Note: the PDK is modified. The flow below ran on ASAP7 with modified .lib files, in which the cells' delays, pin capacitances and power were randomly rescaled. The results are therefore not those of the original ASAP7. The other PDK files (.lef, .gds, wire RC) are unchanged.

[src/rtl/asip_mem_pkg.sv]
// Shared definitions for the data-memory vector write path.
// Widths, beat count and the serializer state encoding.
package asip_mem_pkg;

    localparam int unsigned VEC_W     = 256;
    localparam int unsigned BEAT_W    = 64;
    localparam int unsigned NUM_BEATS = VEC_W / BEAT_W;
    localparam int unsigned ADDR_W    = 32;

    typedef enum logic [1:0] {
        ST_IDLE,
        ST_WRITE,
        ST_DONE
    } vss_state_t;

    typedef logic [$clog2(NUM_BEATS)-1:0] beat_idx_t;

endpackage

[src/rtl/vector_store_serializer.sv]
// Splits one VALU result into BEAT_W-wide memory writes, one beat per cycle,
// honouring a per-beat mask and a memory stall. All outputs are registered.
module vector_store_serializer #(
    parameter int unsigned VEC_W       = asip_mem_pkg::VEC_W,
    parameter int unsigned BEAT_W      = asip_mem_pkg::BEAT_W,
    parameter int unsigned ADDR_W      = asip_mem_pkg::ADDR_W,
    parameter int unsigned ADDR_STRIDE = 1
) (
    input  logic                      clk,
    input  logic                      reset,
    input  logic                      req_valid,
    output logic                      req_ready,
    input  logic [ADDR_W-1:0]         req_addr,
    input  logic [VEC_W-1:0]          req_data,
    input  logic [VEC_W/BEAT_W-1:0]   req_mask,
    input  logic                      mem_stall,
    output logic [ADDR_W-1:0]         mem_address,
    output logic [BEAT_W-1:0]         mem_vector_data,
    output logic                      mem_write_en,
    output logic                      busy,
    output logic                      done
);

    import asip_mem_pkg::*;

    localparam int unsigned BEATS = VEC_W / BEAT_W;
    localparam int unsigned IDX_W = (BEATS > 1) ? $clog2(BEATS) : 1;
    localparam logic [IDX_W-1:0]  LAST_IDX = IDX_W'(BEATS - 1);
    localparam logic [ADDR_W-1:0] STRIDE   = ADDR_W'(ADDR_STRIDE);

    vss_state_t         state_q, state_d;
    logic [IDX_W-1:0]   idx_q, idx_d;
    logic [VEC_W-1:0]   data_q, data_d;
    logic [BEATS-1:0]   mask_q, mask_d;
    logic [ADDR_W-1:0]  addr_d;
    logic [BEAT_W-1:0]  vec_d;
    logic               we_d, busy_d, done_d, ready_d;

    always_ff @(posedge clk or posedge reset) begin
        if (reset) begin
            state_q         <= ST_IDLE;
            idx_q           <= '0;
            data_q          <= '0;
            mask_q          <= '0;
            mem_address     <= '0;
            mem_vector_data <= '0;
            mem_write_en    <= 1'b0;
            busy            <= 1'b0;
            done            <= 1'b0;
            req_ready       <= 1'b1;
        end else begin
            state_q         <= state_d;
            idx_q           <= idx_d;
            data_q          <= data_d;
            mask_q          <= mask_d;
            mem_address     <= addr_d;
            mem_vector_data <= vec_d;
            mem_write_en    <= we_d;
            busy            <= busy_d;
            done            <= done_d;
            req_ready       <= ready_d;
        end
    end

    // Next-cycle values of every registered output; anything not assigned holds.
    always_comb begin
        state_d = state_q;
        idx_d   = idx_q;
        data_d  = data_q;
        mask_d  = mask_q;
        addr_d  = mem_address;
        vec_d   = mem_vector_data;
        we_d    = mem_write_en;
        busy_d  = busy;
        ready_d = req_ready;
        done_d  = 1'b0;

        case (state_q)
            ST_IDLE: begin
                if (req_valid && req_ready) begin
                    data_d  = req_data;
                    mask_d  = req_mask;
                    idx_d   = '0;
                    ready_d = 1'b0;
                    if (req_mask != '0) begin
                        state_d = ST_WRITE;
                        addr_d  = req_addr;
                        vec_d   = req_data[BEAT_W-1:0];
                        we_d    = req_mask[0];
                        busy_d  = 1'b1;
                    end else begin
                        state_d = ST_DONE;
                        done_d  = 1'b1;
                    end
                end
            end

            ST_WRITE: begin
                // A stalled beat keeps every mem_* output frozen, masked beats included.
                if (!mem_stall) begin
                    if (idx_q == LAST_IDX) begin
                        state_d = ST_DONE;
                        we_d    = 1'b0;
                        busy_d  = 1'b0;
                        done_d  = 1'b1;
                    end else begin
                        idx_d  = idx_q + 1'b1;
                        addr_d = mem_address + STRIDE;
                        vec_d  = data_q[idx_d*BEAT_W +: BEAT_W];
                        we_d   = mask_q[idx_d];
                    end
                end
            end

            ST_DONE: begin
                state_d = ST_IDLE;
                ready_d = 1'b1;
            end

            default: begin
                state_d = ST_IDLE;
                we_d    = 1'b0;
                busy_d  = 1'b0;
                ready_d = 1'b1;
            end
        endcase
    end

endmodule

[config.mk]
export PLATFORM = asap7
export DESIGN_NAME = vector_store_serializer
export DESIGN_NICKNAME = d
export VERILOG_FILES = /design/src/rtl/asip_mem_pkg.sv /design/src/rtl/vector_store_serializer.sv
export SDC_FILE = /design/constraint.sdc
export NUM_CORES = 1
export LEC_CHECK = 0
export ABC_AREA = 1
export BC_NLDM_LIB_FILES = /design/modified/asap7sc7p5t_AO_RVT_FF_nldm_211120.lib /design/modified/asap7sc7p5t_INVBUF_RVT_FF_nldm_220122.lib /design/modified/asap7sc7p5t_OA_RVT_FF_nldm_211120.lib /design/modified/asap7sc7p5t_SIMPLE_RVT_FF_nldm_211120.lib /design/modified/asap7sc7p5t_SEQ_RVT_FF_nldm_220123.lib
export BUFFER_PORTS_ARGS = -buffer_cell BUFx2_ASAP7_75t_R
export CAP_MARGIN = 30
export CORE_MARGIN = 1.2
export CORE_UTILIZATION = 45
export CORNER = BC
export CTS_CLUSTER_DIAMETER = 40
export CTS_CLUSTER_SIZE = 16
export DETAILED_ROUTE_END_ITERATION = 10
export GPL_TIMING_DRIVEN = 0
export MAX_ROUTING_LAYER = M5
export PLACE_DENSITY = 0.73
export SETUP_SLACK_MARGIN = 40.0
export SLEW_MARGIN = 20
export SYNTH_ARGS = -nofsm -noshare
export SYNTH_HDL_FRONTEND = slang
export SYNTH_SLANG_ARGS = --single-unit
export TNS_END_PERCENT = 50
[constraint.sdc]
# times in ps, capacitances in fF
create_clock -name clk -period 1960 [get_ports clk]
set_input_delay 196 -clock clk [delete_from_list [all_inputs] [get_ports clk]]
set_output_delay 196 -clock clk [all_outputs]
set_load 2 [all_outputs]
[asap7_excerpts/config.mk]
# Some lines of asap7/config.mk
# A value set with ?= is a default, which the design's own settings replace.
export DONT_USE_CELLS          = *x1p*_ASAP7* *xp*_ASAP7*
export DONT_USE_CELLS          += SDF* ICG*
export IO_PLACER_H             ?= M4
export IO_PLACER_V             ?= M5
export PLACE_DENSITY ?= 0.60
export MIN_ROUTING_LAYER       ?= M2
export MIN_CLK_ROUTING_LAYER   ?= M4
export MAX_ROUTING_LAYER       ?= M7
[asap7_excerpts/tech.lef]
# Some lines of asap7/lef/asap7_tech_1x_201209.lef
LAYER M1
  TYPE ROUTING ;
  DIRECTION VERTICAL ;
  PITCH 0.036 ;
  WIDTH 0.018 ;
END M1
LAYER M2
  TYPE ROUTING ;
  DIRECTION HORIZONTAL ;
  WIDTH 0.018 ;
  PITCH 0.045 0.036 ;
END M2
LAYER M3
  TYPE ROUTING ;
  DIRECTION VERTICAL ;
  PITCH 0.036 ;
  WIDTH 0.018 ;
END M3
LAYER M4
  TYPE ROUTING ;
  DIRECTION HORIZONTAL ;
  PITCH 0.048 ;
  WIDTH 0.024 ;
END M4
LAYER M5
  TYPE ROUTING ;
  DIRECTION VERTICAL ;
  PITCH 0.048 ;
  WIDTH 0.024 ;
END M5
LAYER M6
  TYPE ROUTING ;
  DIRECTION HORIZONTAL ;
  PITCH 0.064 ;
  WIDTH 0.032 ;
END M6
LAYER M7
  TYPE ROUTING ;
  DIRECTION VERTICAL ;
  PITCH 0.064 ;
  WIDTH 0.032 ;
  TYPE ROUTING ;
  DIRECTION VERTICAL ;
END M7
# Some lines of asap7/lef/asap7sc7p5t_28_R_1x_220121a.lef
SITE asap7sc7p5t
  CLASS CORE ;
  SIZE 0.054 BY 0.270 ;
END asap7sc7p5t
[asap7_excerpts/setRC.tcl]
# Some lines of asap7/setRC.tcl
# Resistance in kohm and capacitance in fF, per um of wire. Final timing uses extracted values instead.
set_layer_rc -layer M2 -resistance 4.62311E-02 -capacitance 1.84542E-01
set_layer_rc -layer M3 -resistance 3.63251E-02 -capacitance 1.53955E-01
set_layer_rc -layer M4 -resistance 2.03083E-02 -capacitance 1.89434E-01
set_layer_rc -layer M5 -resistance 1.93005E-02 -capacitance 1.71593E-01
set_layer_rc -layer M6 -resistance 1.18619E-02 -capacitance 1.76146E-01
set_layer_rc -layer M7 -resistance 1.25311E-02 -capacitance 1.47030E-01
set_wire_rc -signal -resistance 3.23151E-02 -capacitance 1.73323E-01
set_wire_rc -clock -resistance 5.13971E-02 -capacitance 1.44549E-01
[asap7_excerpts/modified/cells.lib]
/* modified .lib (not the original values) */
/* An excerpt, not the whole library; the values are the modified ones that the flow read. It holds,
   for a selection of cell families, the type with the most instances after synthesis of the first
   run. It also covers part of the worst setup path after synthesis of the first run. Delay tables
   are given for some arcs of that path, cut to the rows and columns near its slews and loads. The
   other tables are samples, cut to their first index points. Units and nominal conditions, the same
   in each file, are given once. Everything else is left out. */
/* /design/modified/asap7sc7p5t_AO_RVT_FF_nldm_211120.lib (modified) */
library (asap7sc7p5t_AO_RVT_FF_nldm_211120) {
  delay_model : table_lookup;
  capacitive_load_unit (1,ff);
  leakage_power_unit : "1pW";
  time_unit : "1ps";
  voltage_unit : "1V";
  input_threshold_pct_fall : 50;
  input_threshold_pct_rise : 50;
  nom_voltage : 0.77;
  output_threshold_pct_fall : 50;
  output_threshold_pct_rise : 50;
  slew_lower_threshold_pct_fall : 10;
  slew_lower_threshold_pct_rise : 10;
  slew_upper_threshold_pct_fall : 90;
  slew_upper_threshold_pct_rise : 90;
  lu_table_template (delay_template_7x7_x1) {
    variable_1 : input_net_transition;
    variable_2 : total_output_net_capacitance;
  }
  power_lut_template (power_template_7x7_x1) {
    variable_1 : input_transition_time;
    variable_2 : total_output_net_capacitance;
  }
  cell (AO21x1_ASAP7_75t_R) {
    area : 0.08748;
    leakage_power () {
      value : 122.202;
    }
    pin (Y) {
      direction : output;
      function : "(A1 * A2) + (B)";
      max_capacitance : 46.08;
      timing () {
        related_pin : "A1";
        timing_sense : positive_unate;
        timing_type : combinational;
        cell_rise (delay_template_7x7_x1) {
          index_1 ("5, 10");
          index_2 ("0.72, 1.44, 2.88");
          values ( \
            "16.2433, 19.2398, 24.607", \
            "17.3998, 20.4013, 25.7614" \
          );
        }
      }
      internal_power () {
        related_pin : "B";
        when : "(!A1 * !A2)";
        rise_power (power_template_7x7_x1) {
          index_1 ("5, 10, 20");
          index_2 ("0.72, 1.44, 2.88");
          values ( \
            "0.200546, 0.209981, 0.218163", \
            "0.190917, 0.19868, 0.207149", \
            "0.185279, 0.192316, 0.20126" \
          );
        }
      }
    }
    pin (A1) {
      direction : input;
      capacitance : 0.74401;
      rise_capacitance : 0.74401;
      fall_capacitance : 0.733916;
    }
    pin (A2) {
      direction : input;
      capacitance : 0.761008;
      rise_capacitance : 0.761008;
      fall_capacitance : 0.760801;
    }
    pin (B) {
      direction : input;
      capacitance : 0.761356;
      rise_capacitance : 0.752182;
      fall_capacitance : 0.761356;
    }
  }
}
/* /design/modified/asap7sc7p5t_INVBUF_RVT_FF_nldm_220122.lib (modified) */
library (asap7sc7p5t_INVBUF_RVT_FF_nldm_211120) {
  lu_table_template (delay_template_7x7_x1) {
    variable_1 : input_net_transition;
    variable_2 : total_output_net_capacitance;
  }
  cell (BUFx12f_ASAP7_75t_R) {
    area : 0.26244;
    pin (Y) {
      direction : output;
      function : "A";
      max_capacitance : 368.64;
      timing () {
        related_pin : "A";
        timing_sense : positive_unate;
        timing_type : combinational;
        cell_rise (delay_template_7x7_x1) {
          index_1 ("20, 40, 80, 160");
          index_2 ("23.04, 46.08");
          values ( \
            "25.4745, 32.6334", \
            "29.7391, 36.9503", \
            "35.2808, 42.4697", \
            "42.395, 49.6972" \
          );
        }
      }
    }
    pin (A) {
      direction : input;
      capacitance : 3.53838;
      rise_capacitance : 3.53838;
      fall_capacitance : 3.5318;
    }
  }
  cell (BUFx2_ASAP7_75t_R) {
    area : 0.0729;
    leakage_power () {
      value : 203.53;
    }
    pin (Y) {
      direction : output;
      function : "A";
      max_capacitance : 92.16;
    }
    pin (A) {
      direction : input;
      capacitance : 0.784777;
      rise_capacitance : 0.784777;
      fall_capacitance : 0.78432;
    }
  }
  cell (BUFx6f_ASAP7_75t_R) {
    area : 0.1458;
    pin (Y) {
      direction : output;
      function : "A";
      max_capacitance : 184.32;
      timing () {
        related_pin : "A";
        timing_sense : positive_unate;
        timing_type : combinational;
        cell_rise (delay_template_7x7_x1) {
          index_1 ("20, 40, 80");
          index_2 ("5.76, 11.52, 23.04");
          values ( \
            "20.7401, 24.3081, 30.9275", \
            "25.0359, 28.6933, 35.3103", \
            "30.6584, 34.4379, 41.0653" \
          );
        }
      }
    }
    pin (A) {
      direction : input;
      capacitance : 1.8131;
      rise_capacitance : 1.8131;
      fall_capacitance : 1.80828;
    }
  }
  cell (INVx1_ASAP7_75t_R) {
    area : 0.04374;
    leakage_power () {
      value : 75.9957;
    }
    pin (Y) {
      direction : output;
      function : "!A";
      max_capacitance : 46.08;
      timing () {
        related_pin : "A";
        timing_sense : negative_unate;
        timing_type : combinational;
        cell_fall (delay_template_7x7_x1) {
          index_1 ("5, 10, 20");
          index_2 ("2.88, 5.76");
          values ( \
            "9.72935, 16.3992", \
            "11.3697, 17.9746", \
            "14.3589, 21.2492" \
          );
        }
      }
    }
    pin (A) {
      direction : input;
      capacitance : 0.765762;
      rise_capacitance : 0.765719;
      fall_capacitance : 0.765762;
    }
  }
  cell (INVx2_ASAP7_75t_R) {
    area : 0.05832;
    pin (Y) {
      direction : output;
      function : "!A";
      max_capacitance : 92.16;
      timing () {
        related_pin : "A";
        timing_sense : negative_unate;
        timing_type : combinational;
        cell_fall (delay_template_7x7_x1) {
          index_1 ("20, 40");
          index_2 ("1.44, 2.88, 5.76");
          values ( \
            "7.02784, 9.84565, 14.151", \
            "8.81972, 12.6278, 18.3764" \
          );
        }
      }
    }
    pin (A) {
      direction : input;
      capacitance : 1.4789;
      rise_capacitance : 1.47783;
      fall_capacitance : 1.4789;
    }
  }
}
/* /design/modified/asap7sc7p5t_OA_RVT_FF_nldm_211120.lib (modified) */
library (asap7sc7p5t_OA_RVT_FF_nldm_211120) {
  lu_table_template (delay_template_7x7_x1) {
    variable_1 : input_net_transition;
    variable_2 : total_output_net_capacitance;
  }
  cell (OAI21x1_ASAP7_75t_R) {
    area : 0.11664;
    leakage_power () {
      value : 133.699;
    }
    pin (Y) {
      direction : output;
      function : "(!A1 * !A2) + (!B)";
      max_capacitance : 46.08;
      timing () {
        related_pin : "A1";
        timing_sense : negative_unate;
        timing_type : combinational;
        cell_rise (delay_template_7x7_x1) {
          index_1 ("5, 10, 20");
          index_2 ("1.44, 2.88, 5.76");
          values ( \
            "13.2607, 18.4133, 28.6251", \
            "15.3114, 20.4798, 30.6501", \
            "19.4246, 24.9609, 35.2141" \
          );
        }
      }
    }
    pin (A1) {
      direction : input;
      capacitance : 1.66054;
      rise_capacitance : 1.66054;
      fall_capacitance : 1.64139;
    }
    pin (A2) {
      direction : input;
      capacitance : 1.44575;
      rise_capacitance : 1.444;
      fall_capacitance : 1.44575;
    }
    pin (B) {
      direction : input;
      capacitance : 1.84771;
      rise_capacitance : 1.84688;
      fall_capacitance : 1.84771;
    }
  }
}
/* /design/modified/asap7sc7p5t_SIMPLE_RVT_FF_nldm_211120.lib (modified) */
library (asap7sc7p5t_SIMPLE_RVT_FF_nldm_250407) {
  lu_table_template (delay_template_7x7) {
    variable_1 : input_net_transition;
    variable_2 : total_output_net_capacitance;
  }
  power_lut_template (power_template_7x7) {
    variable_1 : input_transition_time;
    variable_2 : total_output_net_capacitance;
  }
  cell (AND2x2_ASAP7_75t_R) {
    area : 0.08748;
    cell_leakage_power : 102.356;
    leakage_power () {
      value : 102.356;
    }
    pin (Y) {
      direction : output;
      function : "(A * B)";
      max_capacitance : 92.16;
      timing () {
        related_pin : "A";
        timing_sense : positive_unate;
        timing_type : combinational;
        cell_rise (delay_template_7x7) {
          index_1 ("5, 10");
          index_2 ("1.44, 2.88, 5.76");
          values ( \
            "15.9792, 18.7153, 23.4351", \
            "17.0457, 19.7792, 24.4928" \
          );
        }
      }
      internal_power () {
        related_pin : "B";
        rise_power (power_template_7x7) {
          index_1 ("5, 10");
          index_2 ("1.44, 2.88");
          values ( \
            "0.531276, 0.549017", \
            "0.523243, 0.53875" \
          );
        }
      }
    }
    pin (A) {
      direction : input;
      capacitance : 0.763461;
      rise_capacitance : 0.763461;
      fall_capacitance : 0.748219;
    }
    pin (B) {
      direction : input;
      capacitance : 0.778965;
      rise_capacitance : 0.777788;
      fall_capacitance : 0.778965;
    }
  }
  cell (NAND2x1_ASAP7_75t_R) {
    area : 0.08748;
    cell_leakage_power : 167.222;
    leakage_power () {
      value : 167.222;
    }
    pin (Y) {
      direction : output;
      function : "(!A) + (!B)";
      max_capacitance : 46.08;
      timing () {
        related_pin : "A";
        timing_sense : negative_unate;
        timing_type : combinational;
        cell_rise (delay_template_7x7) {
          index_1 ("5, 10, 20, 40");
          index_2 ("0.72, 1.44, 2.88");
          values ( \
            "8.76308, 11.0256, 15.4237", \
            "10.6152, 12.8913, 17.3193", \
            "13.8926, 16.6007, 21.2033", \
            "18.6365, 22.117, 28.1141" \
          );
        }
      }
    }
    pin (A) {
      direction : input;
      capacitance : 1.10056;
      rise_capacitance : 1.10056;
      fall_capacitance : 1.06622;
    }
    pin (B) {
      direction : input;
      capacitance : 1.10216;
      rise_capacitance : 1.10052;
      fall_capacitance : 1.10216;
    }
  }
  cell (NOR2x1_ASAP7_75t_R) {
    area : 0.08748;
    cell_leakage_power : 51.8364;
    leakage_power () {
      value : 51.8364;
    }
    pin (Y) {
      direction : output;
      function : "(!A * !B)";
      max_capacitance : 46.08;
      timing () {
        related_pin : "A";
        timing_sense : negative_unate;
        timing_type : combinational;
        cell_rise (delay_template_7x7) {
          index_1 ("5, 10, 20");
          index_2 ("0.72, 1.44");
          values ( \
            "11.6695, 14.9185", \
            "13.7656, 17.1183", \
            "16.4661, 20.4634" \
          );
        }
      }
    }
    pin (A) {
      direction : input;
      capacitance : 1.61237;
      rise_capacitance : 1.55807;
      fall_capacitance : 1.61237;
    }
    pin (B) {
      direction : input;
      capacitance : 1.6342;
      rise_capacitance : 1.6342;
      fall_capacitance : 1.6313;
    }
  }
  cell (OR2x2_ASAP7_75t_R) {
    area : 0.08748;
    cell_leakage_power : 256.318;
    leakage_power () {
      value : 256.318;
    }
    pin (Y) {
      direction : output;
      function : "(A) + (B)";
      max_capacitance : 92.16;
      timing () {
        related_pin : "A";
        timing_sense : positive_unate;
        timing_type : combinational;
        cell_rise (delay_template_7x7) {
          index_1 ("5, 10");
          index_2 ("1.44, 2.88, 5.76");
          values ( \
            "16.8548, 19.634, 24.5335", \
            "18.6964, 21.4684, 26.377" \
          );
        }
      }
    }
    pin (A) {
      direction : input;
      capacitance : 0.815249;
      rise_capacitance : 0.797346;
      fall_capacitance : 0.815249;
    }
    pin (B) {
      direction : input;
      capacitance : 0.8123;
      rise_capacitance : 0.8123;
      fall_capacitance : 0.811489;
    }
  }
  cell (TIEHIx1_ASAP7_75t_R) {
    area : 0.04374;
    cell_leakage_power : 1.427;
    leakage_power () {
      value : 1.427;
    }
    pin (H) {
      direction : output;
      function : "1";
    }
  }
  cell (XOR2x2_ASAP7_75t_R) {
    area : 0.16038;
    cell_leakage_power : 290.205;
    leakage_power () {
      value : 290.205;
    }
    pin (Y) {
      direction : output;
      function : "(A * !B) + (!A * B)";
      max_capacitance : 92.16;
      timing () {
        related_pin : "A";
        timing_sense : non_unate;
        timing_type : combinational;
        cell_rise (delay_template_7x7) {
          index_1 ("5, 10, 20");
          index_2 ("1.44, 2.88");
          values ( \
            "30.7469, 34.188", \
            "32.7, 36.1466", \
            "36.0967, 39.5461" \
          );
        }
      }
    }
    pin (A) {
      direction : input;
      capacitance : 0.985868;
      rise_capacitance : 0.909532;
      fall_capacitance : 0.985868;
    }
    pin (B) {
      direction : input;
      capacitance : 1.07092;
      rise_capacitance : 1.07092;
      fall_capacitance : 1.06445;
    }
  }
}
/* /design/modified/asap7sc7p5t_SEQ_RVT_FF_nldm_220123.lib (modified) */
library (asap7sc7p5t_SEQ_RVT_FF_nldm_220123) {
  lu_table_template (delay_template_7x7) {
    variable_1 : input_net_transition;
    variable_2 : total_output_net_capacitance;
  }
  power_lut_template (passive_power_template_7x1) {
    variable_1 : input_transition_time;
  }
  cell (DFFASRHQNx1_ASAP7_75t_R) {
    area : 0.37908;
    leakage_power () {
      value : 345.115;
    }
    pin (QN) {
      direction : output;
      function : "IQN";
      max_capacitance : 46.08;
      timing () {
        related_pin : "CLK";
        timing_sense : non_unate;
        timing_type : rising_edge;
        cell_rise (delay_template_7x7) {
          index_1 ("5, 10");
          index_2 ("0.72, 1.44, 2.88");
          values ( \
            "67.6073, 74.0707, 84.7389", \
            "70.38, 76.8618, 87.5351" \
          );
        }
      }
    }
    pin (CLK) {
      direction : input;
      capacitance : 0.659129;
      rise_capacitance : 0.659129;
      fall_capacitance : 0.658875;
      internal_power () {
        when : "(!D * !RESETN * !SETN * !QN)";
        rise_power (passive_power_template_7x1) {
          index_1 ("5, 10");
          values ( \
            "0.518475, 0.510973" \
          );
        }
      }
    }
    pin (D) {
      direction : input;
      capacitance : 0.816692;
      rise_capacitance : 0.816692;
      fall_capacitance : 0.812869;
    }
    pin (RESETN) {
      direction : input;
      capacitance : 1.05181;
      rise_capacitance : 1.05181;
      fall_capacitance : 1.0484;
    }
    pin (SETN) {
      direction : input;
      capacitance : 1.52544;
      rise_capacitance : 1.52236;
      fall_capacitance : 1.52544;
    }
    ff (IQN,IQNN) {
      clear : "!SETN";
      clocked_on : "CLK";
      next_state : "!D";
      preset : "!RESETN";
    }
  }
}
(results with the modified .lib)
* Word-level counts from Yosys, hierarchy flattened
Index checks and enable logic that the tools add are counted.
Word-level totals: bits of input ports 296, flip-flop bits (word level) 364, word-level logic and storage cells 73, output and inout bits 100
Cells by class: bitwise logic cells 2, $add $sub $neg 2, reduce and logical (&&, ||, !) cells 11, muxes and demuxes 38, magnitude comparators 1, shifts and indexed selects 1, equal/unequal tests 8
Operators by type and width (number):
- $mux W64 | 4
- $shiftx A256 B9 Y64 | 1
- $mux W32 | 4
- $pmux W64 S2 | 1
- $pmux W32 S2 | 1
- $add A32 B1 Y32 const B | 1
- $mux W1 | 14
- $mux W2 | 7
- $ne A2 B2 Y1 const B | 5
- $reduce_and A5 Y1 | 2
- $pmux W2 S2 | 2
- $reduce_and A4 Y1 | 2
- $pmux W1 S3 | 2
- $eq A2 B2 Y1 const B | 2
- $pmux W1 S2 | 2
- $reduce_and A2 Y1 | 2
- $reduce_bool A4 Y1 | 1
- $lt A2 B3 Y1 const B | 1
- $reduce_and A3 Y1 | 1
- $add A2 B1 Y2 const B | 1
- $bmux W1 S2 | 1
- $eq A2 B1 Y1 const B | 1
- $logic_not A2 Y1 | 1
- $not A1 Y1 | 2
- 2 further kinds | 2

* Logic depth before layout (Yosys ltp)
Gate-level depths: netlist of the first run.
depth after elaboration 6, mapped depth 13, depth with buffers taken out 12

* Worst setup path before layout of the first run
OpenSTA, ideal clock, no wires.
kind input to register, from input req_valid, to register mem_vector_data[16], data arrival time 379.0 ps, library setup time 27.4 ps, stages 10, path buffers 2, slack 1553.6 ps, required time 1932.6 ps, cells stage by stage NAND2x1 > INVx1 > OAI21x1 > INVx2 > NAND2x1 > INVx2 > NAND2x2 > BUFx12f > BUFx6f > OA21x2
Between the ends: cells in the longest elaborated chain, start to end 3
RTL lines:
- from (decl) | RTL line vector_store_serializer.sv:11 | input logic req_valid,
- $logic_and A1 B1 Y1 | RTL line vector_store_serializer.sv:80 | if (req_valid && req_ready) begin
- $ne A2 B2 Y1 (no source line)
- $reduce_and A5 Y1 (no source line)
- to (signal assigned) | RTL line vector_store_serializer.sv:57 | mem_vector_data <= vec_d;
- to (decl) | RTL line vector_store_serializer.sv:18 | output logic [BEAT_W-1:0] mem_vector_data,
No other way between the ends. A chain may end at the register's enable or synchronous reset.

* Worst setup path after layout of the first run
from register mem_address[20], to output mem_address[20]
RTL lines:
- from (decl) | RTL line vector_store_serializer.sv:17 | output logic [ADDR_W-1:0] mem_address,
- from (signal assigned) | RTL line vector_store_serializer.sv:56 | mem_address <= addr_d;
No word-level cell between the ends.

* The excerpt's cells in the synthesized netlist of the first run
Instances and area:
- DFFASRHQNx1 | number 356, area of all instances 134.952 µm²
- INVx1 | number 333, area of all instances 14.565 µm²
- AO21x1 | number 282, area of all instances 24.669 µm²
- AND2x2 | number 226, area of all instances 19.770 µm²
- NAND2x1 | number 194, area of all instances 16.971 µm²
- NOR2x1 | number 120, area of all instances 10.498 µm²
- BUFx2 | number 94, area of all instances 6.853 µm²
- OAI21x1 | number 69, area of all instances 8.048 µm²
- BUFx12f | number 6, area of all instances 1.575 µm²
- INVx2 | number 6, area of all instances 0.350 µm²
- XOR2x2 | number 4, area of all instances 0.642 µm²
- BUFx6f | number 3, area of all instances 0.437 µm²
- OR2x2 | number 2, area of all instances 0.175 µm²
- TIEHIx1 | number 1, area of all instances 0.044 µm²
- types not in the excerpt (17) | number 336, area of all instances 42.559 µm²
- all cells | number 2032, area of all instances 282.108 µm²

* Cell delays on the worst setup path before layout of the first run
OpenSTA, ideal clock, no wires.
Start of the path: kind input to register, input arrival 196.0 ps
Arc by arc:
- NAND2x1 | pins A->Y, edges fall->rise, input transition 0.0 ps, output load 0.77 fF, arc delay 7.1 ps, output arrival 203.1 ps
- INVx1 | pins A->Y, edges rise->fall, input transition 13.7 ps, output load 3.48 fF, arc delay 13.9 ps, output arrival 216.9 ps
- OAI21x1 | pins A1->Y, edges fall->rise, input transition 19.6 ps, output load 1.48 fF, arc delay 19.4 ps, output arrival 236.3 ps
- INVx2 | pins A->Y, edges rise->fall, input transition 23.9 ps, output load 4.08 fF, arc delay 12.3 ps, output arrival 248.6 ps
- NAND2x1 | pins A->Y, edges fall->rise, input transition 15.3 ps, output load 2.23 fF, arc delay 17.3 ps, output arrival 265.9 ps
- INVx2 | pins A->Y, edges rise->fall, input transition 23.2 ps, output load 2.27 fF, arc delay 9.0 ps, output arrival 275.0 ps
- NAND2x2 | pins B->Y, edges fall->rise, input transition 10.9 ps, output load 11.46 fF, arc delay 24.9 ps, output arrival 299.9 ps
- BUFx12f | pins A->Y, edges rise->rise, input transition 49.5 ps, output load 25.46 fF, arc delay 31.8 ps, output arrival 331.7 ps
- BUFx6f | pins A->Y, edges rise->rise, input transition 23.8 ps, output load 8.18 fF, arc delay 23.1 ps, output arrival 354.7 ps
- OA21x2 | pins A1->Y, edges rise->rise, input transition 14.6 ps, output load 0.82 fF, arc delay 24.3 ps, output arrival 379.0 ps
End of the path: data arrival time 379.0 ps, required time 1932.6 ps, slack 1553.6 ps

(results with the modified .lib)
==> results of run 1 <==
==> stage by stage <==
stage          instances  area (um^2)  worst slack (ps)  hold slack, ps  util (%)
2_1_floorplan       2387        297.6             380.1           69.73         -
3_3_place_gp        2966        331.8             71.73           71.43     53.54
3_5_place_dp        2975        335.8              1490           72.59     54.18
4_1_cts             3003        344.2              1506           72.75     55.54
5_1_grt             3003        344.2              1501           76.10     55.54
6_report            3003        344.2              1510           71.70     55.54
==> report_power, final <==
group          switching [mW]  internal [mW]
Clock                   0.126          0.120
Combinational          0.0255         0.0173
Sequential                  0          0.289
==> per-layer routing <==
| metal | vias to the layer above | part of all wire, % |
|---|---|---|
| M6 | 0 | 0 |
| M4 | 312 | 13 |
| M7 | - | 0 |
| M3 | 1835 | 47 |
| M1 | 7692 | - |
| M5 | 0 | 5.1 |
| M2 | 12220 | 34 |
==> kinds of logic after synthesis <==
| family | synth area share [%] |
|---|---|
| compound gates | 23.69 |
| simple gates | 19.09 |
| buf+inv | 9.148 |
| flops | 47.84 |
| xor+xnor | 0.2274 |
| other cells | 0.01550 |
==> cells in the final DEF (no fill, tap or decap), types with 2 or more instances in the layout <==
master / n
OAI22x1_ASAP7_75t_R: 24
BUFx2_ASAP7_75t_R: 489
AO22x1_ASAP7_75t_R: 128
BUFx16f_ASAP7_75t_R: 24
TIEHIx1_ASAP7_75t_R: 356
BUFx3_ASAP7_75t_R: 21
OR2x2_ASAP7_75t_R: 2
AND3x1_ASAP7_75t_R: 10
AOI21x1_ASAP7_75t_R: 45
INVx1_ASAP7_75t_R: 332
BUFx6f_ASAP7_75t_R: 3
XOR2x2_ASAP7_75t_R: 4
AO21x1_ASAP7_75t_R: 282
BUFx24_ASAP7_75t_R: 9
NAND2x1_ASAP7_75t_R: 194
AO221x1_ASAP7_75t_R: 7
DFFASRHQNx1_ASAP7_75t_R: 356
NAND3x1_ASAP7_75t_R: 24
NOR2x1_ASAP7_75t_R: 120
BUFx8_ASAP7_75t_R: 3
AOI22x1_ASAP7_75t_R: 24
BUFx12f_ASAP7_75t_R: 6
AND2x2_ASAP7_75t_R: 226
OAI21x1_ASAP7_75t_R: 69
OA21x2_ASAP7_75t_R: 37
INVx2_ASAP7_75t_R: 6
NAND2x2_ASAP7_75t_R: 9
==> sequential cells by signal (all words and copies together), names as in the netlist <==
| register | count |
|---|---|
| idx_q | 2 |
| mem_vector_data | 64 |
| state_q | 2 |
| mask_q | 3 |
| data_q | 249 |
| done | 1 |
| busy | 1 |
| mem_address | 32 |
| req_ready | 1 |
| mem_write_en | 1 |
==> final timing paths <==
path	to	slack [ps]
max	mem_address[20]	1510
min	mem_address[3]	72
max reg2reg	mem_vector_data[7]	1548
min reg2reg	mem_address[3]	72
max in group asynchronous	data_q[220]	1661
min in group asynchronous	mem_address[31]	83
==> cell type report <==
cell class	instances	area (um^2)	share of cell area, %
Buffer	125	10.82	3.143
Clock buffer	27	8.223	2.389
Clock inverter	1	0.1895	0.05507
Inverter	340	15.03	4.367
Multi-Input combinational cell	1210	121.3	35.24
Sequential cell	356	135.0	39.21
Tap cell	184	5.365	1.559
Tie cell	356	15.57	4.524
Timing Repair Buffer	404	32.73	9.510
==> synth_stat cells, drive strengths merged <==
library cell	n	area (um^2)
INV	340	14.99
AO221	7	1.021
OA21	37	3.776
OA22	1	0.1458
OAI22	24	3.499
DFFASRHQN	356	135.0
AND2	227	19.92
AOI21	45	5.249
OR2	2	0.1750
AO21	282	24.67
TIEHI	1	0.04374
AND3	10	0.8748
OA211	1	0.1166
BUF	125	10.82
NOR2	121	10.64
AO22	128	16.80
NAND2	203	18.28
XOR2	4	0.6415
AND4	1	0.1021
OAI21	69	8.048
AOI22	24	3.499
NAND3	24	3.849
==> run metrics, run 1 <==
result of the run=finished, final reports clean; highest attainable clock frequency=about 2200 MHz; Final setup viols=0; total CTS buffers=26; Global Route M4 Usage=approximately 4.2%; Antenna Diode Count=0; sum of net half-perimeters after detailed placement=6.680 mm; root buf cell=BUFx8_ASAP7_75t_R; cells along the critical path=INVx1 -> BUFx2; nets=~3,100; violation count after the first detailed-route iteration=between 300 and 400; count of buffers added by post-CTS timing repair for setup=0; Post-Synthesis Mean Instance Area=between 0.1 and 0.15 um^2; RSZ-0062 raised after global routing=no; M2 Usage GRT=30.82%; actual slew at the worst max-slew pin=~110 ps; Clock Sinks=356; required time at the endpoint of the critical path=1764 ps; Pwr Density=approximately 1700 nW/um^2; Core Region=619.7 um^2; count of yosys warnings during synthesis=1; crit path launch=mem_address[20]; ANT nets after route=0; Resized cells post-CTS=0; die width=~27 um; M3 wire len=approximately 4.1 mm; Syn-to-layout area delta=22.01%; capturing element type of the critical path=output pin; global placer's final weighted congestion=0.6826; layout cell share with drive strength beyond 1=30.05%; vias in the first global route=slightly above 20,000; count of standard-cell rows=92; clock latency of the later-clocked register in the worst-skew pair=approximately 100 ps; worst-case clock skew=about 12 ps; M4 WL post-DR=around 1.1 mm; total stage count of the critical path=2; area enclosed by the die boundary=approximately 750 um^2; clock transition time at the flip-flop clock pins of the worst setup and hold paths=between 15 and 20 ps; Tightest Hold Check Type=reg2reg; via count=22,060; arrival time worst endpoint=roughly 250 ps; setup TNS=0 ps; post-synthesis cell type count=31; routed length on M2=2.994 mm; fin crit share=22.97%; total count of hold-check failures in the final report=0; Post-Synthesis Cell Area=282.1 um^2; kind of launch point of the worst setup path=register; number of filler instances in the final layout=around 3,300; Ports=slightly below 400; H-Tree Depth=1; worst-case clock buffer depth=3; effective utilization at floorplan=between 40% and 50%; total of max-cap violations=0; buffer and inverter count on the worst path=2; Die Ht=between 20 and 30 um; Crit Path Max Fanout=4; leak pwr=roughly 370 nW; total routed wirelength=~8.7 mm; Top Family by Delay on Critical Path=flip-flops; PortBufs=between 300 and 400; GR Util All Layers=between 15 and 20%; vias per std cell=around 7.3; most heavily used metal layer in global routing=M2; remaining routing DRC violations=0; largest vdd supply drop=roughly 830 uV; clock tree from TritonCTS=done; TritonRoute pass-1 iters=6; cell count of the worst hold path=1; wire length of the first global-routing pass=about 12 mm; total power consumption of the routed design=0.5770 mW; FF-to-FF Start=state_q[1]; Reg2Reg Depth=10; synthesized flop and latch total=approximately 360; sequential element share of the synthesized area=around 48%; largest net degree at the start of global routing=53; M3 usage=27.20%; min Tclk post-route=450.2 ps; peak per-stage delay on the critical path=94 ps; cts-stage hold buffer count=0; final routed wire length divided by cell count=a little under 3 um; Hold Path Origin=mem_address[3]; Synth Instances=2,032; total grt overflow=0; Crit-path slowest cell=DFFASRHQNx1_ASAP7_75t_R; Setup Crit Path Kind=reg2out; tightest slew margin relative to the limit=65.13%; number of pins exceeding their max-slew limit in the final report=0
No activity file was read; power rests on OpenSTA's default activity.
==> inputs of run 2 (changes only) <==
==> constraint.sdc (replaced) <==
# times in ps, capacitances in fF
create_clock -name clk -period 420 [get_ports clk]
set_input_delay 42 -clock clk [delete_from_list [all_inputs] [get_ports clk]]
set_output_delay 42 -clock clk [all_outputs]
set_load 2 [all_outputs]
(results with the modified .lib)
==> run metrics, run 2 (synthesis gave the netlist of run 1 again) <==
result of the run=finished, violations left; violations in the final reports=negative hold slack; Pwr Density=6875 nW/um^2 (+310%); number of filler instances in the final layout=2,739 (-17%); actual slew at the worst max-slew pin=307.4 ps (+195.8 ps); arrival time worst endpoint=454 ps (+200 ps); largest registers ranked by flip-flop count=data_q: 249 flops, mem_vector_data: 64 flops, mem_address: 32 flops; Crit-path slowest cell=DFFASRHQNx1_ASAP7_75t_R; total grt overflow=0 (unchanged); tightest slew margin relative to the limit=3.942% (-61 points); dpl cells=2,970 (-0.17%); nets=4,220 (+35%); Ports=396 (unchanged); vias in the first global route=23,480 (+16%); largest net degree at the start of global routing=100 (+89%); Syn-to-layout area delta=50.21%; Die Ht=27.44 um (unchanged); required time at the endpoint of the critical path=494 ps (-1270 ps); Antenna Diode Count=0 (unchanged); M4 WL post-DR=1.556 mm (+36%); count of standard-cell rows=92 (unchanged); clock latency of the later-clocked register in the worst-skew pair=100 ps (-3 ps); Core Region=619.7 um^2 (unchanged); Layout Cells excl Fill=4,108 (+37%); total of max-cap violations=0 (unchanged); largest vdd supply drop=5084 uV (+510%); die width=27.44 um (unchanged); TritonRoute pass-1 iters=4 (-2); global placer's final weighted congestion=0.7045 (+3.2%); remaining routing DRC violations=0 (unchanged); number of flip-flops under the largest register name=249 (unchanged); area enclosed by the die boundary=752.8 um^2 (unchanged); via count=28,440 (+29%); worst-case clock skew=10.24 ps (-1.574 ps); most used cells in the layout excluding fill and tap cells=1,590 x BUFx2_ASAP7_75t_R, 356 x DFFASRHQNx1_ASAP7_75t_R, 356 x TIEHIx1_ASAP7_75t_R, 331 x INVx1_ASAP7_75t_R, 282 x AO21x1_ASAP7_75t_R; Clock Sinks=356 (unchanged); number of pins exceeding their max-slew limit in the final report=0 (unchanged); worst-case clock buffer depth=3 (unchanged); kind of launch point of the worst setup path=register; leak pwr=494.2 nW (+34%); min Tclk post-route=380.5 ps; vias per std cell=6.923 (-5.8%); Fin Hold WS=-0.5620 ps (-72.26 ps); total routed wirelength=10.84 mm (+25%); GR Util All Layers=19.11% (+1.5 points); Largest Register=data_q; cells along the critical path=BUFx3 -> NAND2x2 -> INVx2 -> NAND2x1 -> INVx1 -> BUFx2 -> AOI22x1 -> NAND2x1 -> OA21x2; effective utilization at floorplan=45.52% (unchanged); routed length on M2=3.134 mm (+4.7%); violation count after the first detailed-route iteration=584 (+60%); clock transition time at the flip-flop clock pins of the worst setup and hold paths=18 ps (about the same); root buf cell=BUFx8_ASAP7_75t_R; wire length of the first global-routing pass=13.78 mm (+10%); highest attainable clock frequency=about 2600 MHz; H-Tree Depth=1 (unchanged); ANT nets after route=0 (unchanged); commonest non-fill, non-tap cell in the layout=BUFx2_ASAP7_75t_R; setup TNS=0 ps (unchanged); layout cell share with drive strength beyond 1=49.75% (+20 points); PortBufs=395 (unchanged); cell repeated most along the worst path=NAND2x1_ASAP7_75t_R; total count of hold-check failures in the final report=1 (+1); RSZ-0062 raised after global routing=no; buffer and inverter count on the worst path=4 (+2); peak per-stage delay on the critical path=91 ps (-3 ps); sum of net half-perimeters after detailed placement=6.606 mm (-1.1%); Top Family by Delay on Critical Path=buffers and inverters; clock tree from TritonCTS=done; fin crit share=about nine tenths; M3 wire len=5.551 mm (+35%); Final setup viols=0 (unchanged); Crit Path Max Fanout=10 (+6); capturing element type of the critical path=register; Tightest Hold Check Type=in2reg; final routed wire length divided by cell count=2.639 um (-8.8%); Setup Crit Path Kind=reg2reg; total CTS buffers=26 (unchanged)
==> run 2: cell type report <==
class	instances	area (um^2)	area share, %
clock buffer	27	8.223	1.941
multi-input combinational	1211	121.4	28.65
buffer	125	11.07	2.611
sequential	356	135.0	31.85
clock inverter	1	0.1895	0.04473
timing repair buffer	1508	111.8	26.39
tie	356	15.57	3.675
inverter	340	15.18	3.582
tap	184	5.365	1.266
==> run 2: timing repair <==
action	4_1_cts	5_1_grt
setup buffers	3	1
endpoints found under the hold margin	528	292
gates cloned	0	1
pin swaps	0	1
hold buffers	603	501
endpoints found under the setup margin	92	132
resized for setup	0	12
==> run 2: power breakdown <==
| group | internal (mW) | switching [mW] | total [mW] |
|---|---|---|---|
| sequential | 1.35 | 0 | 1.35 |
| combinational | 0.214 | 0.192 | 0.406 |
| clock | 0.559 | 0.599 | 1.16 |
| total | 2.12 | 0.791 | 2.91 |
==> run 2: path summary, 6_finish.rpt <==
path                                 from             endpoint  slack (ps)  depth (start not counted)
setup / recovery                 idx_q[0]  mem_vector_data[40]          40                          9
hold / removal                req_addr[6]       mem_address[6]        -0.6                          6
setup reg to reg                 idx_q[0]  mem_vector_data[40]          40                          9
hold reg to reg            mem_address[3]       mem_address[3]          72                          1
max in group asynchronous           reset          data_q[153]         156                         10
min in group asynchronous           reset      mem_address[31]          22                          7
==> run 2: per-layer routing <==
layer	global-route usage [%]	share of wire, %
M2	32.07	29
M3	31.22	51
M4	4.344	14
M5	3.957	5.5
M6	-	0
M7	-	0
==> run 2: worst register-to-register path: cells and delay by family, from the launching register on <==
family / cells / stage delay, ps
buffers and inverters: 4 / 149
AO/OA/AOI/OAI: 2 / 61
flip-flops: 1 / 91
AND/OR/NAND/NOR: 3 / 54
==> run 2: through the flow <==
step / setup slack (ps) / power [mW] / utilization (%) / cell area (um^2)
after CTS: 44.16 / 2.785 / 62.34 / 386.4
after floorplan: 65.23 / 1.497 / - / 297.7
after detailed placement: 24.02 / 1.577 / 53.85 / 333.7
final: 39.53 / 2.913 / 68.38 / 423.8
after global placement: 10.64 / 1.583 / 53.55 / 331.9
after global routing: 38.12 / 2.956 / 68.38 / 423.8
==> inputs of run 3 (changes only) <==
--- a/config.mk
+++ b/config.mk
@@ -9,6 +9,7 @@
 export BC_NLDM_LIB_FILES = /design/modified/asap7sc7p5t_AO_RVT_FF_nldm_211120.lib /design/modified/asap7sc7p5t_INVBUF_RVT_FF_nldm_220122.lib /design/modified/asap7sc7p5t_OA_RVT_FF_nldm_211120.lib /design/modified/asap7sc7p5t_SIMPLE_RVT_FF_nldm_211120.lib /design/modified/asap7sc7p5t_SEQ_RVT_FF_nldm_220123.lib
 export BUFFER_PORTS_ARGS = -buffer_cell BUFx2_ASAP7_75t_R
 export CAP_MARGIN = 30
+export CORE_ASPECT_RATIO = 2
 export CORE_MARGIN = 1.2
 export CORE_UTILIZATION = 45
 export CORNER = BC
(results with the modified .lib)
==> run metrics, run 3 (synthesis gave the netlist of run 1 again) <==
fin crit share=90.03% (-0.55 points); clock tree from TritonCTS=done; largest net degree at the start of global routing=103 (+3.0%); largest vdd supply drop=4887 uV (-3.9%); total CTS buffers=26 (unchanged); global placer's final weighted congestion=0.6979 (-0.94%); M4 WL post-DR=1.493 mm (-4.0%); Endpoint, Worst Hold=data_q[39]; TritonRoute pass-1 iters=4 (unchanged); cell count of the worst hold path=5 (-1); vias per std cell=6.825 (-1.4%); M3 wire len=6.059 mm (+9.2%); number of pins exceeding their max-slew limit in the final report=0 (unchanged); Final setup viols=0 (unchanged); Clock Sinks=356 (unchanged); clock transition time at the flip-flop clock pins of the worst setup and hold paths=16 ps (-2 ps); peak per-stage delay on the critical path=83 ps (-8 ps); via count=28,650 (+0.74%); Crit Path Max Fanout=10 (unchanged); total grt overflow=0 (unchanged); arrival time worst endpoint=455 ps (about the same); FF-to-FF Start=idx_q[1]; routed length on M2=3.122 mm (-0.38%); total power consumption of the routed design=2.913 mW (about the same); post-placement worst setup slack=6.771 ps (-17.25 ps); capturing element type of the critical path=register; final routed wire length divided by cell count=2.690 um (+1.9%); result of the run=finished, final reports clean; Pwr Density=6818 nW/um^2 (-0.83%); actual slew at the worst max-slew pin=246.4 ps (-60.95 ps); highest attainable clock frequency=2645 MHz (+0.62%); largest registers ranked by flip-flop count=data_q: 249 flops, mem_vector_data: 64 flops, mem_address: 32 flops; count of standard-cell rows=130 (+41%); kind of launch point of the worst setup path=register; number of flip-flops under the largest register name=249 (unchanged); H-Tree Depth=1 (unchanged); Antenna Diode Count=0 (unchanged); cell repeated most along the worst path=INVx2_ASAP7_75t_R; vias in the first global route=23,740 (+1.1%); Core Region=619.8 um^2 (about the same); GR Util All Layers=19.99% (+0.89 points); root buf cell=BUFx8_ASAP7_75t_R; ANT nets after route=0 (unchanged); die width=20.10 um (-27%); Syn-to-layout area delta=51.46%; clock latency of the later-clocked register in the worst-skew pair=102 ps (+2 ps); Tightest Hold Check Type=in2reg; remaining routing DRC violations=0 (unchanged); Top Family by Delay on Critical Path=buffers and inverters; nets=4,234 (+0.33%); post-route setup slack=41.86 ps (+2.330 ps); slack of the worst reg-to-reg path=42 ps (+2 ps); area enclosed by the die boundary=760.1 um^2 (+0.96%); Largest Register=data_q; min Tclk post-route=378.1 ps (-2.330 ps); worst-case clock buffer depth=3 (unchanged); tightest slew margin relative to the limit=22.99% (+19 points); Die Ht=37.81 um (+38%); RSZ-0062 raised after global routing=yes; violation count after the first detailed-route iteration=675 (+16%); total of max-cap violations=0 (unchanged); Reg2Reg Depth=12 (+3); PortBufs=395 (unchanged); commonest non-fill, non-tap cell in the layout=BUFx2_ASAP7_75t_R; Ports=396 (unchanged); layout cell share with drive strength beyond 1=49.95% (+0.20 points); leak pwr=497.4 nW (+0.65%); Crit-path slowest cell=DFFASRHQNx1_ASAP7_75t_R; Hold Path Origin=req_data[39]; number of filler instances in the final layout=2,571 (-6.1%); required time at the endpoint of the critical path=497 ps (+3 ps); buffer and inverter count on the worst path=6 (+2); worst-case clock skew=12.68 ps (+2.437 ps); cells along the critical path=BUFx6f -> INVx2 -> NAND2x2 -> INVx2 -> AND2x4 -> NOR2x2 -> NAND2x1 -> INVx2 -> NAND2x2 -> BUFx12f -> BUFx12f -> OA21x2; wire length of the first global-routing pass=14.30 mm (+3.8%); total routed wirelength=11.29 mm (+4.2%); effective utilization at floorplan=45.52% (about the same); Setup Crit Path Kind=reg2reg; most used cells in the layout excluding fill and tap cells=1,600 x BUFx2_ASAP7_75t_R, 356 x DFFASRHQNx1_ASAP7_75t_R, 356 x TIEHIx1_ASAP7_75t_R, 330 x INVx1_ASAP7_75t_R, 282 x AO21x1_ASAP7_75t_R; Crit Reg-Reg Endpoint=mem_vector_data[18]; total count of hold-check failures in the final report=0 (-1); sum of net half-perimeters after detailed placement=7.083 mm (+7.2%)
==> run 3: timing repair <==
action	4_1_cts	5_1_grt
endpoints found under the hold margin	457	299
endpoints found under the setup margin	104	194
setup buffers	5	1
hold buffers	619	497
gates cloned	1	0
pin swaps	1	0
==> run 3: layout make-up <==
class                   count  area [um^2]  share of cell area [%]
plain buffers             125        11.20                   2.621
clock buffers              27        8.223                   1.925
clock inverters             1       0.1895                 0.04436
inverters                 340        15.19                   3.556
multi-input cells        1211        121.4                   28.41
flip-flops and latches    356        135.0                   31.58
well taps                 260        7.582                   1.774
tie cells                 356        15.57                   3.644
repair buffers           1522        113.0                   26.44
==> run 3: worst min-delay path, stage by stage <==
cell and delay (ps):
BUFx2_ASAP7_75t_R 13, BUFx2_ASAP7_75t_R 16, BUFx2_ASAP7_75t_R 18, AO21x1_ASAP7_75t_R 21
BUFx2_ASAP7_75t_R 17
==> run 3: routing by layer <==
metal	GRT usage (%)	part of all wire [%]
M5	4.888	5.5
M7	-	0
M2	30.99	28
M3	35.20	54
M4	3.128	13
M6	-	0
==> run 3: worst max-delay path by stage <==
stage / startpoint / cells past startpoint / endpoint / slack, ps
2_1_floorplan: state_q[1] / 10 / mem_vector_data[21] / 65
3_3_place_gp: reset / 2 / req_ready / -14
3_5_place_dp: state_q[1] / 11 / mem_vector_data[52] / 7
4_1_cts: state_q[1] / 8 / data_q[164] / 37
5_1_grt: idx_q[1] / 12 / mem_vector_data[18] / 35
6_report: idx_q[1] / 12 / mem_vector_data[18] / 42
==> run 3: report_power, final <==
part           switching [mW]  internal [mW]
clock                   0.598          0.558
combinational           0.192          0.216
sequential                  0           1.35
==> run 3: through the flow <==
step	util (%)	instance area [um^2]	hold slack [ps]	TNS [ps]	cells
floorplan	-	297.7	42.37	0	2387
global placement	53.90	334.1	57.73	-13.80	3042
detailed placement	54.13	335.5	50.78	0	3045
CTS	62.89	389.8	-49.71	0	3698
global route	68.94	427.3	0.05713	0	4198
finish	68.94	427.3	4.201	0	4198
